===== config.mk =====
export PLATFORM = ihp-sg13g2
export DESIGN_NAME = rx_seq_ctrl_flat
export DESIGN_NICKNAME = d
export VERILOG_FILES = /design/src/rtl/rx_seq_ctrl_if.sv /design/src/rtl/rx_seq_ctrl.sv /design/src/flat_wrapper.sv
export SDC_FILE = /design/constraint.sdc
export NUM_CORES = 1
export LEC_CHECK = 0
export BUFFER_PORTS_ARGS = -buffer_cell sg13g2_buf_2
export CAP_MARGIN = 25
export CORE_ASPECT_RATIO = 0.5
export CORE_UTILIZATION = 35
export CTS_CLUSTER_DIAMETER = 40
export DETAILED_ROUTE_END_ITERATION = 8
export PLACE_DENSITY = 0.56
export SLEW_MARGIN = 20
export SYNTH_ARGS = -nofsm -noshare
export SYNTH_HDL_FRONTEND = slang
export SYNTH_SLANG_ARGS = --single-unit
export TNS_END_PERCENT = 5

===== constraint.sdc =====
create_clock -name CLK -period 3.7 [get_ports CLK]
set_input_delay 0.74 -clock CLK [delete_from_list [all_inputs] [get_ports CLK]]
set_output_delay 0.74 -clock CLK [all_outputs]
set_load 0.01 [all_outputs]

===== src/rtl/rx_seq_ctrl_if.sv =====
// rtl/rx_seq_ctrl_if.sv - receiver sequencer control/status bundle
interface rx_seq_ctrl_if #(
   parameter int N_CH  = 3,
   parameter int CNT_W = 8
);
   logic                    PU_RX;
   logic [N_CH-1:0]         CH_EN;
   logic [N_CH*CNT_W-1:0]   CAL_LEN;
   logic [N_CH-1:0]         RDY_CH;
   logic [N_CH-1:0]         PU_CH;
   logic [N_CH-1:0]         CAL_CH;
   logic                    RDY_RX;
   logic                    FAULT;
   logic [N_CH-1:0]         FAULT_CH;
   logic [2:0]              STATE;

   modport master (
      output PU_RX, CH_EN, CAL_LEN, RDY_CH,
      input  PU_CH, CAL_CH, RDY_RX, FAULT, FAULT_CH, STATE
   );

   modport slave (
      input  PU_RX, CH_EN, CAL_LEN, RDY_CH,
      output PU_CH, CAL_CH, RDY_RX, FAULT, FAULT_CH, STATE
   );
endinterface


===== src/rtl/rx_seq_ctrl.sv =====
// rtl/rx_seq_ctrl.sv - receiver power-up / calibration / ready sequencer
module rx_seq_ctrl #(
   parameter int N_CH  = 3,
   parameter int CNT_W = 8,
   parameter int T_PU  = 10,
   parameter int TMO   = 200
) (
   input  logic          CLK,
   input  logic          RST,
   rx_seq_ctrl_if.slave  bus
);
   typedef enum logic [2:0] {
      S_IDLE     = 3'd0,
      S_PWRUP    = 3'd1,
      S_CAL      = 3'd2,
      S_WAIT_RDY = 3'd3,
      S_READY    = 3'd4,
      S_FLT      = 3'd5
   } state_t;

   localparam logic [CNT_W-1:0] CNT_MAX  = '1;
   localparam logic [CNT_W-1:0] CNT_ONE  = 1;
   localparam logic [CNT_W:0]   ONE_W    = 1;
   localparam logic [CNT_W-1:0] PU_LAST  = CNT_W'(T_PU - 1);
   localparam logic [CNT_W-1:0] TMO_LAST = CNT_W'(TMO - 1);

   state_t                 state_q, state_d;
   logic [CNT_W-1:0]       cnt_q, cnt_d, cnt_inc;
   logic [N_CH-1:0]        en_q, en_d;
   logic [N_CH*CNT_W-1:0]  len_q, len_d;
   logic [N_CH-1:0]        pu_q, pu_d, cal_q, cal_d, fch_q, fch_d;
   logic                   rdy_q, rdy_d, flt_q, flt_d;
   logic [N_CH-1:0]        cal_keep, not_rdy;
   logic                   all_rdy;

   assign cnt_inc = (cnt_q == CNT_MAX) ? cnt_q : cnt_q + CNT_ONE;
   assign not_rdy = en_q & ~bus.RDY_CH;
   assign all_rdy = (not_rdy == '0);

   // A zero length behaves like one: cnt+1 is never below 1.
   always_comb begin
      cal_keep = '0;
      for (int i = 0; i < N_CH; i++)
         cal_keep[i] = en_q[i] && (({1'b0, cnt_q} + ONE_W) < {1'b0, len_q[i*CNT_W +: CNT_W]});
   end

   always_comb begin
      state_d = state_q;
      cnt_d   = cnt_q;
      en_d    = en_q;
      len_d   = len_q;
      pu_d    = pu_q;
      cal_d   = cal_q;
      fch_d   = fch_q;
      rdy_d   = rdy_q;
      flt_d   = flt_q;
      if (state_q != S_IDLE && !bus.PU_RX) begin
         state_d = S_IDLE;
         cnt_d   = '0;
         pu_d    = '0;
         cal_d   = '0;
         fch_d   = '0;
         rdy_d   = 1'b0;
         flt_d   = 1'b0;
      end else begin
         case (state_q)
            S_IDLE: begin
               if (bus.PU_RX) begin
                  state_d = S_PWRUP;
                  en_d    = bus.CH_EN;
                  len_d   = bus.CAL_LEN;
                  pu_d    = bus.CH_EN;
                  cnt_d   = '0;
               end
            end
            S_PWRUP: begin
               if (cnt_q == PU_LAST) begin
                  state_d = S_CAL;
                  cal_d   = en_q;
                  cnt_d   = '0;
               end else begin
                  cnt_d = cnt_inc;
               end
            end
            S_CAL: begin
               cal_d = cal_keep;
               cnt_d = cnt_inc;
               if (cal_keep == '0) begin
                  state_d = S_WAIT_RDY;
                  cnt_d   = '0;
               end
            end
            S_WAIT_RDY: begin
               if (all_rdy) begin
                  state_d = S_READY;
                  rdy_d   = 1'b1;
               end else if (cnt_q == TMO_LAST) begin
                  state_d = S_FLT;
                  flt_d   = 1'b1;
                  fch_d   = not_rdy;
               end else begin
                  cnt_d = cnt_inc;
               end
            end
            S_READY: begin
               if (!all_rdy) begin
                  state_d = S_FLT;
                  rdy_d   = 1'b0;
                  flt_d   = 1'b1;
                  fch_d   = not_rdy;
               end
            end
            S_FLT: ;
            default: state_d = S_IDLE;
         endcase
      end
   end

   always_ff @(posedge CLK) begin
      if (RST) begin
         state_q <= S_IDLE;
         cnt_q   <= '0;
         en_q    <= '0;
         len_q   <= '0;
         pu_q    <= '0;
         cal_q   <= '0;
         fch_q   <= '0;
         rdy_q   <= 1'b0;
         flt_q   <= 1'b0;
      end else begin
         state_q <= state_d;
         cnt_q   <= cnt_d;
         en_q    <= en_d;
         len_q   <= len_d;
         pu_q    <= pu_d;
         cal_q   <= cal_d;
         fch_q   <= fch_d;
         rdy_q   <= rdy_d;
         flt_q   <= flt_d;
      end
   end

   assign bus.PU_CH    = pu_q;
   assign bus.CAL_CH   = cal_q;
   assign bus.RDY_RX   = rdy_q;
   assign bus.FAULT    = flt_q;
   assign bus.FAULT_CH = fch_q;
   assign bus.STATE    = state_q;
endmodule


===== src/flat_wrapper.sv =====
// flat-port wrapper written by rule: the top's interface ports become plain ports
module rx_seq_ctrl_flat 
#(
   parameter int N_CH  = 3,
   parameter int CNT_W = 8,
   parameter int T_PU  = 10,
   parameter int TMO   = 200
)
  (CLK, RST, bus_PU_RX, bus_CH_EN, bus_CAL_LEN, bus_RDY_CH, bus_PU_CH, bus_CAL_CH, bus_RDY_RX, bus_FAULT, bus_FAULT_CH, bus_STATE);
  rx_seq_ctrl_if #(.N_CH(N_CH), .CNT_W(CNT_W)) bus_i ();
  input  logic CLK;
  input  logic RST;
  input wire logic [$bits(bus_i.PU_RX)-1:0] bus_PU_RX;
  input wire logic [$bits(bus_i.CH_EN)-1:0] bus_CH_EN;
  input wire logic [$bits(bus_i.CAL_LEN)-1:0] bus_CAL_LEN;
  input wire logic [$bits(bus_i.RDY_CH)-1:0] bus_RDY_CH;
  output wire logic [$bits(bus_i.PU_CH)-1:0] bus_PU_CH;
  output wire logic [$bits(bus_i.CAL_CH)-1:0] bus_CAL_CH;
  output wire logic [$bits(bus_i.RDY_RX)-1:0] bus_RDY_RX;
  output wire logic [$bits(bus_i.FAULT)-1:0] bus_FAULT;
  output wire logic [$bits(bus_i.FAULT_CH)-1:0] bus_FAULT_CH;
  output wire logic [$bits(bus_i.STATE)-1:0] bus_STATE;
  assign bus_i.PU_RX = bus_PU_RX;
  assign bus_i.CH_EN = bus_CH_EN;
  assign bus_i.CAL_LEN = bus_CAL_LEN;
  assign bus_i.RDY_CH = bus_RDY_CH;
  assign bus_PU_CH = bus_i.PU_CH;
  assign bus_CAL_CH = bus_i.CAL_CH;
  assign bus_RDY_RX = bus_i.RDY_RX;
  assign bus_FAULT = bus_i.FAULT;
  assign bus_FAULT_CH = bus_i.FAULT_CH;
  assign bus_STATE = bus_i.STATE;
  rx_seq_ctrl #(.N_CH(N_CH), .CNT_W(CNT_W), .T_PU(T_PU), .TMO(TMO)) u_core (.CLK(CLK), .RST(RST), .bus(bus_i));
endmodule

==> reports/results.txt, run 1 <==
The maximum fanout count along the critical path came out at 8. The number of buffers inserted for hold repair after clock tree synthesis was 0; the final setup skew was 0.00233 ns. After legalization and detailed placement, the total HPWL measured 9.58 mm. The maximum number of pins on one net before global-route repair was 9. The worst setup path is launched from a primary input. At the end of routability-driven placement, the weighted congestion stood at 0.480. The number of nets in the layout is 546, and the area inside the core boundary is 15700 sq um.

Tracing the worst setup path back leads to its startpoint at bus_RDY_CH[0]. Counting the buffers created by CTS gives 9. The analysis attributes to cell leakage a power of 0.577 uW. Clock tree synthesis selected as its root buffer the cell sg13g2_buf_8. The layout overhead on the synthesized area is 16.7%. The number of setup buffers added after CTS is 0.

The via density per instance is 5.71. TritonCTS built the clock tree. The worst register-to-register path has a depth of 11. Setup violations remaining at the end of the flow were counted as 0.

The critical path is of the primary input to flip-flop type. The logs give 2 for the buffer levels on the longest clock path and 36.6% for the initial core utilization. Setup slack on the worst reg-to-reg path comes out at 1.57 ns. The relative slew slack came out at 79.1%. The run finished with clean final reports. The netlist area before placement was 5740 sq um. At the later pin of the worst-skew pair, clock insertion delay measures 0.18 ns. For this block, the initial DRC count from the detailed router was 109. Detailed-router iteration count before antenna repair: 4. For the count of final max-slew check failures, the log shows 0. The routed layout has 2957 vias. The number of gates resized after CTS was 0. Remaining antenna violation count after routing: 0.

The tools report the capturing element type of the critical path as a flip-flop. At the end of the flow the core is filled with cells to 42.7%. The number of ports placed on the die boundary is 47, and the routed wire length per instance is 23.2 um.

Counting every instance in the synthesized netlist gives 407. The H-tree was split into 3 levels. The final clock period utilization by the worst path is 60.5%, and the peak clock frequency supported by timing is 446 MHz.

Number of maximum-capacitance violations: 0. Following the worst setup path forward leads to its endpoint at u_core.cnt_q[2]$_SDFFE_PP0P_. Counting distinct cell types in the post-synthesis netlist gives 31. The placement row count was 23. The run gives 0 as the final count of hold timing violations.

The layout has 1030 filler cells. The run gives 3.75 ns as the required arrival time at the worst endpoint. For the number of max-fanout violations in the final report, the log shows 0.

The worst hold path class was flip-flop to flip-flop. For this run, the register share of the synthesized area comes to 41.8%. STA puts the critical path data arrival time at 2.29 ns. For the pin with the worst max-slew slack, the measured transition is 0.523 ns.

Final hold analysis gives a worst-case slack of 0.289 ns. The synthesized flop and latch total works out to 49. The die outline height was 126 um; the initial antenna violation count was 0. For this design the ratio of total power to cell area is 242 nW/um^2. In the routed design, unresolved DRC markers number 0. The via count of the first global-routing pass was 3163.

The warning count from the yosys run is 1, and the number of diodes added for antenna fixing is 0. The worst register-to-register path begins at u_core.cnt_q[0]$_SDFFE_PP0P_. After clock tree synthesis, the clock-pin slew on the worst setup and hold paths is 0.03 ns. The clock period minus worst slack is 2.24 ns, and the horizontal die dimension is 216 um. After routing, the total negative slack on setup checks comes to 0 ns. The first-pass GRT wire length came out at 19.4 mm. After global routing the overflow that remains totals 0.

The number of input and output port buffers inserted came out at 46. The post-route netlist has 11.2% of its cells at a drive strength greater than 1. Setup repair after global routing left no endpoint under its margin. The logs give 49 for the number of sinks handled by clock tree synthesis and 0 for the well tap count. VDD sags by at most 1.71 mV. In the global route stage, overall resource usage came out at 6.20%. The final layout contains routed wiring with a total length of 12.0 mm. After synthesis, the mean cell area works out to 14.1 sq um.

In this run the critical register-to-register path is captured at u_core.cnt_q[3]$_SDFFE_PP0P_. For the die area, the log shows 27100 sq um.
routing by layer:
metal	global-route usage, %	part of all wire, %	wire length (um)	up-vias
Metal4	0	1.0	123	0
Metal1	-	-	-	1621
Metal2	12.9	46	5480	1313
Metal5	0	0	0	-
Metal3	11.9	53	6420	23
area by class of cell:
| class | count | area [sq um] | area share, % |
|---|---|---|---|
| multi-input cells | 314 | 2980 | 44.5 |
| tie cells | 49 | 356 | 5.31 |
| inverters | 15 | 81.6 | 1.22 |
| clock inverters | 7 | 38.1 | 0.569 |
| flip-flops and latches | 49 | 2400 | 35.8 |
| clock buffers | 9 | 212 | 3.17 |
| repair buffers | 75 | 628 | 9.37 |
report_power, final:
group | internal (uW) | switching (uW) | total, uW
clock | 185 | 137 | 322
sequential | 831 | 50.8 | 882
combinational | 162 | 258 | 419
total | 1180 | 446 | 1620
through the flow:
stage | worst slack, ns | area (sq um) | total power [uW] | instances
2_1_floorplan | 1.89 | 6090 | 1190 | 455
3_3_place_gp | 1.38 | 6450 | 1310 | 502
3_5_place_dp | 1.30 | 6450 | 1310 | 502
4_1_cts | 1.48 | 6700 | 1650 | 518
5_1_grt | 1.30 | 6700 | 1740 | 518
6_report | 1.46 | 6700 | 1620 | 518
worst max-delay path, cell delays in order:
cell	delay (ns)
sg13g2_buf_2	0.06
sg13g2_nor2b_1	0.11
sg13g2_or3_1	0.15
sg13g2_a21oi_1	0.13
sg13g2_a221oi_1	0.46
sg13g2_buf_1	0.27
sg13g2_nand2b_1	0.10
sg13g2_a21oi_1	0.13
sg13g2_o21ai_1	0.07
sg13g2_o21ai_1	0.08
synth_stat cells:
cell / instances / area, sq um
sg13g2_dfrbpq_1: 49 / 2400
sg13g2_nand3_1: 8 / 72.6
sg13g2_xnor2_1: 6 / 87.1
sg13g2_buf_1: 20 / 145
sg13g2_nand4_1: 6 / 65.3
sg13g2_buf_8: 3 / 70.8
sg13g2_inv_1: 15 / 81.6
sg13g2_a221oi_1: 8 / 116
sg13g2_a22oi_1: 5 / 54.2
sg13g2_and2_1: 12 / 109
sg13g2_buf_2: 4 / 36.3
sg13g2_mux2_1: 6 / 109
sg13g2_nor3_1: 8 / 72.6
sg13g2_nor4_1: 3 / 32.7
sg13g2_nand2_1: 67 / 486
sg13g2_nor2_2: 1 / 10.9
sg13g2_and3_1: 7 / 88.9
sg13g2_nor2b_1: 13 / 118
sg13g2_a21o_1: 4 / 50.8
sg13g2_nand3b_1: 3 / 38.1
sg13g2_nand2_2: 1 / 10.9
sg13g2_a21oi_1: 54 / 490
sg13g2_or2_1: 3 / 27.2
sg13g2_nor2_1: 16 / 116
sg13g2_tiehi: 1 / 7.26
sg13g2_and4_1: 7 / 102
sg13g2_or3_1: 8 / 102
sg13g2_nand2b_1: 14 / 127
sg13g2_a21oi_2: 1 / 14.5
sg13g2_o21ai_1: 53 / 481
sg13g2_buf_4: 1 / 14.5
cells in the final DEF, fill, tap and decap left out:
master and instances:
sg13g2_o21ai_1 53, sg13g2_and3_1 7, sg13g2_and2_1 12, sg13g2_tiehi 49, sg13g2_nand3b_1 3, sg13g2_a22oi_1 5
sg13g2_mux2_1 6, sg13g2_a221oi_1 8, sg13g2_buf_1 29, sg13g2_and4_1 7, sg13g2_nand2b_1 14, sg13g2_nand3_1 8
sg13g2_nand2_2 1, sg13g2_a21o_1 4, sg13g2_buf_2 46, sg13g2_nand4_1 6, sg13g2_nor2_2 1, sg13g2_nor2b_1 13
sg13g2_or3_1 8, sg13g2_buf_8 9, sg13g2_a21oi_2 1, sg13g2_dfrbpq_1 49, sg13g2_xnor2_1 6, sg13g2_nor4_1 3
sg13g2_a21oi_1 54, sg13g2_inv_1 22, sg13g2_nor3_1 8, sg13g2_nor2_1 16, sg13g2_or2_1 3, sg13g2_nand2_1 67
worst min-delay path by stage:
stage                     cells after the start                          start                       endpoint  slack (ns)
after floorplan                               2   u_core.len_q[0]$_SDFFE_PP0P_   u_core.len_q[0]$_SDFFE_PP0P_        0.28
after global placement                        2  u_core.bus.FAULT$_SDFFE_PP0P_  u_core.bus.FAULT$_SDFFE_PP0P_        0.29
after detailed placement                      2  u_core.bus.FAULT$_SDFFE_PP0P_  u_core.bus.FAULT$_SDFFE_PP0P_        0.28
after CTS                                     2  u_core.bus.FAULT$_SDFFE_PP0P_  u_core.bus.FAULT$_SDFFE_PP0P_        0.29
after global routing                          2  u_core.bus.FAULT$_SDFFE_PP0P_  u_core.bus.FAULT$_SDFFE_PP0P_        0.32
final                                         2  u_core.bus.FAULT$_SDFFE_PP0P_  u_core.bus.FAULT$_SDFFE_PP0P_        0.29
flip-flops by register name, summed over array words and instances, names as in the netlist:
| signal | cells |
|---|---|
| u_core.bus.CAL_CH | 3 |
| u_core.bus.FAULT | 1 |
| u_core.bus.FAULT_CH | 3 |
| u_core.bus.PU_CH | 3 |
| u_core.bus.RDY_RX | 1 |
| u_core.bus.STATE | 3 |
| u_core.cnt_q | 8 |
| u_core.en_q | 3 |
| u_core.len_q | 24 |
cells by family (layout without fill, tap and decap cells):
| group | Yosys count | after routing | share of synthesized area [%] |
|---|---|---|---|
| other | 1 | 49 | 0.127 |
| flip-flops | 49 | 49 | 41.8 |
| XOR/XNOR | 6 | 6 | 1.52 |
| buffers and inverters | 43 | 106 | 6.07 |
| AO/OA/AOI/OAI | 125 | 125 | 21.0 |
| AND/OR/NAND/NOR | 177 | 177 | 27.5 |
| multiplexers | 6 | 6 | 1.90 |
Note: power is estimated with default switching activity, not from simulation.
==> run 2, diff against run 1 <==
==> constraint.sdc (replaced) <==
create_clock -name CLK -period 2.1 [get_ports CLK]
set_input_delay 0.42 -clock CLK [delete_from_list [all_inputs] [get_ports CLK]]
set_output_delay 0.42 -clock CLK [all_outputs]
set_load 0.01 [all_outputs]
==> reports/results.txt, run 2 (synthesis gave the netlist of run 1 again) <==
The tools report the peak clock frequency supported by timing as 536 MHz. Setup repair after global routing left no endpoint under its margin. The register with the most flip-flops in the layout has 24 of them. The design received a total of 0 well taps at floorplan. The largest stage delay on the critical path is 0.29 ns. The kind of launch point of the worst setup path is a flip-flop. The run gives 3048 as the via count.

The tools report the required arrival time at the worst endpoint as 2.16 ns. The via count of the first global-routing pass is 3274, and the final-layout fill cell count is 1042. The final count of hold timing violations was 0. u_core.len_q holds more flip-flops than any other register.

Summed over all layers, the routed wires come to 12.6 mm. Global routing finished with a remaining overflow of 0. The first global-routing pass estimated 20.2 mm of wire. Detailed routing placed a total of 6.83 mm of wire on Metal3. TritonCTS built the clock tree.

The power density of the placed cells is 428 nW/um^2, and the buffer levels on the longest clock path is 2. The worst hold path belongs to the class flip-flop to flip-flop. After clock tree synthesis, the repair step resized 0 gates. The tools report the final setup skew as 0.00267 ns. Using the TritonRoute via totals, the vias-per-cell ratio works out to 5.75. The detailed-router iteration count before antenna repair is 4, and the area inside the core boundary is 15700 sq um.

Cells with a size suffix above 1 make up 11.7% of the layout. The clock buffer count from CTS was 9; the iteration-0 DRC count of the detailed router was 156. For the setup fix buffers added after clock tree synthesis, the log shows 0. The logs give 0 for the number of diodes added for antenna fixing and 49 for the number of sinks handled by clock tree synthesis.

The most frequent standard cell in the layout excluding fill and tap cells was sg13g2_nand2_1. The clock network latency to the later pin of the worst-skew pair came out at 0.18 ns. The deepest level of the CTS H-tree came out at 3. The top cell types in the final layout, fill and taps aside, are 67 x sg13g2_nand2_1, 54 x sg13g2_a21oi_1, 53 x sg13g2_o21ai_1. The number of input and output port buffers inserted came out at 46. At the end of routability-driven placement, the weighted congestion stood at 0.480. Entering global routing, the biggest net connects 9 pins. Summing all flip-flop and latch instances after layout gives 2400 sq um. Across all register-to-register paths, the minimum setup slack is 0.23 ns. For the initial antenna violation count, the log shows 0. The multi-input combinational cells in the finished layout cover a total of 2980 sq um.

The clock period minus worst slack came out at 1.87 ns. For this run, the total global-route usage over all layers was measured as 6.45%. In this run the static leakage power is 0.571 uW. Setup violations remaining at the end of the flow were counted as 0. The largest registers in the layout are u_core.len_q x24, u_core.cnt_q x8.

The number of buffers inserted for hold repair after clock tree synthesis came out at 0. The critical path is of the flip-flop to flip-flop type. Data arrives at the worst endpoint at 1.92 ns. 47 I/O pins were placed. For the cell count after placement, the log shows 514.

The final setup TNS is 0 ns. The number of max-fanout violations in the final report is 0. The placement row count is 23.

Across the VDD grid, the largest voltage drop is 8.54 mV. The run finished with clean final reports. For the count of unresolved DRC violations after routing, the log shows 0. The worst pin sits at a relative slew slack of 83.9%. The routed wire length per instance works out to 23.7 um. The final clock period utilization by the worst path was 88.9%; the clock edge transition at the registers on the reported setup and hold paths was 0.03 ns. The signal on the critical path passes through nand4_1 -> buf_1 -> o21ai_1 -> and4_1 -> and3_1 -> a221oi_1 -> a21o_1 -> o21ai_1 -> a21oi_1. The die area is 27100 sq um, and the horizontal die dimension is 216 um. For this block, wires on Metal2 add up to 5.57 mm. The transition time at the pin with the least slew margin came out at 0.404 ns. The die outline height is 126 um, and the layout overhead on the synthesized area is 18.4%. For the count of final max-slew check failures, the log shows 0. The finished layout holds 530 standard cells, fillers aside.

Once the floorplan was initialized, standard cells occupied 36.6% of the core. Among all stages on the critical path, the largest delay is contributed by sg13g2_nand4_1. For this run, the post-layout net count is 558. The tools report the CTS root buffer as sg13g2_buf_8. Of all nets on the critical path, the largest fanout is 8.

The number of maximum-capacitance violations is 0. For the remaining antenna violation count after routing, the log shows 0. By instance count, the cell type seen most on the critical path is sg13g2_o21ai_1. The capturing element type of the critical path is a flip-flop. Once detailed placement completed, the half-perimeter wirelength came to 10.1 mm. After detailed routing, the Metal4 layer carries 156 um of wire.
-- run 2: cell types whose count changed in the layout (fill, tap and decap cells not counted), sizes merged --
| cell | delta |
|---|---|
| buf | +12 |
-- run 2: layout make-up --
cell class	instances	share of cell area, %
Multi-Input combinational cell	314	43.9
Sequential cell	49	35.3
Inverter	15	1.20
Timing Repair Buffer	87	10.6
Tie cell	49	5.24
Clock buffer	9	3.13
Clock inverter	7	0.561
-- run 2: metrics by stage --
step           power, uW  util [%]  hold slack (ns)  instance area [sq um]  setup slack, ns
2_1_floorplan       2100         -            0.278                   6090            0.606
6_report            2910      43.3            0.292                   6790            0.233
4_1_cts             2930      43.3            0.298                   6790            0.232
5_1_grt             3090      43.3            0.308                   6790           0.0731
3_3_place_gp        2350      41.7            0.287                   6540            0.236
3_5_place_dp        2350      41.7            0.288                   6540            0.217
-- run 2: metal layers --
layer | track usage [%] | share of wire (%)
Metal2 | 13.3 | 44
Metal3 | 12.5 | 54
Metal4 | 0 | 1.2
Metal5 | 0 | 0.16
-- run 2: path summary, 6_finish.rpt --
| check | end | start | depth (start not counted) |
|---|---|---|---|
| setup / recovery | u_core.cnt_q[1]$_SDFFE_PP0P_ | u_core.cnt_q[3]$_SDFFE_PP0P_ | 9 |
| hold / removal | u_core.bus.FAULT$_SDFFE_PP0P_ | u_core.bus.FAULT$_SDFFE_PP0P_ | 2 |
| setup reg to reg | u_core.cnt_q[1]$_SDFFE_PP0P_ | u_core.cnt_q[3]$_SDFFE_PP0P_ | 9 |
| hold reg to reg | u_core.bus.FAULT$_SDFFE_PP0P_ | u_core.bus.FAULT$_SDFFE_PP0P_ | 2 |
-- run 2: power breakdown --
group / total [uW] / switching [uW] / internal (uW)
Clock: 575 / 249 / 326
Sequential: 1560 / 98.7 / 1460
Combinational: 771 / 470 / 301
Total: 2910 / 818 / 2090
-- run 2: critical path, delay by kind of cell, from the launching register on --
kind	cells	cell delay (ns)
buffers and inverters	1	0.17
AOI/OAI and AO/OA	5	0.71
DFF	1	0.27
and+or+nand+nor	3	0.59
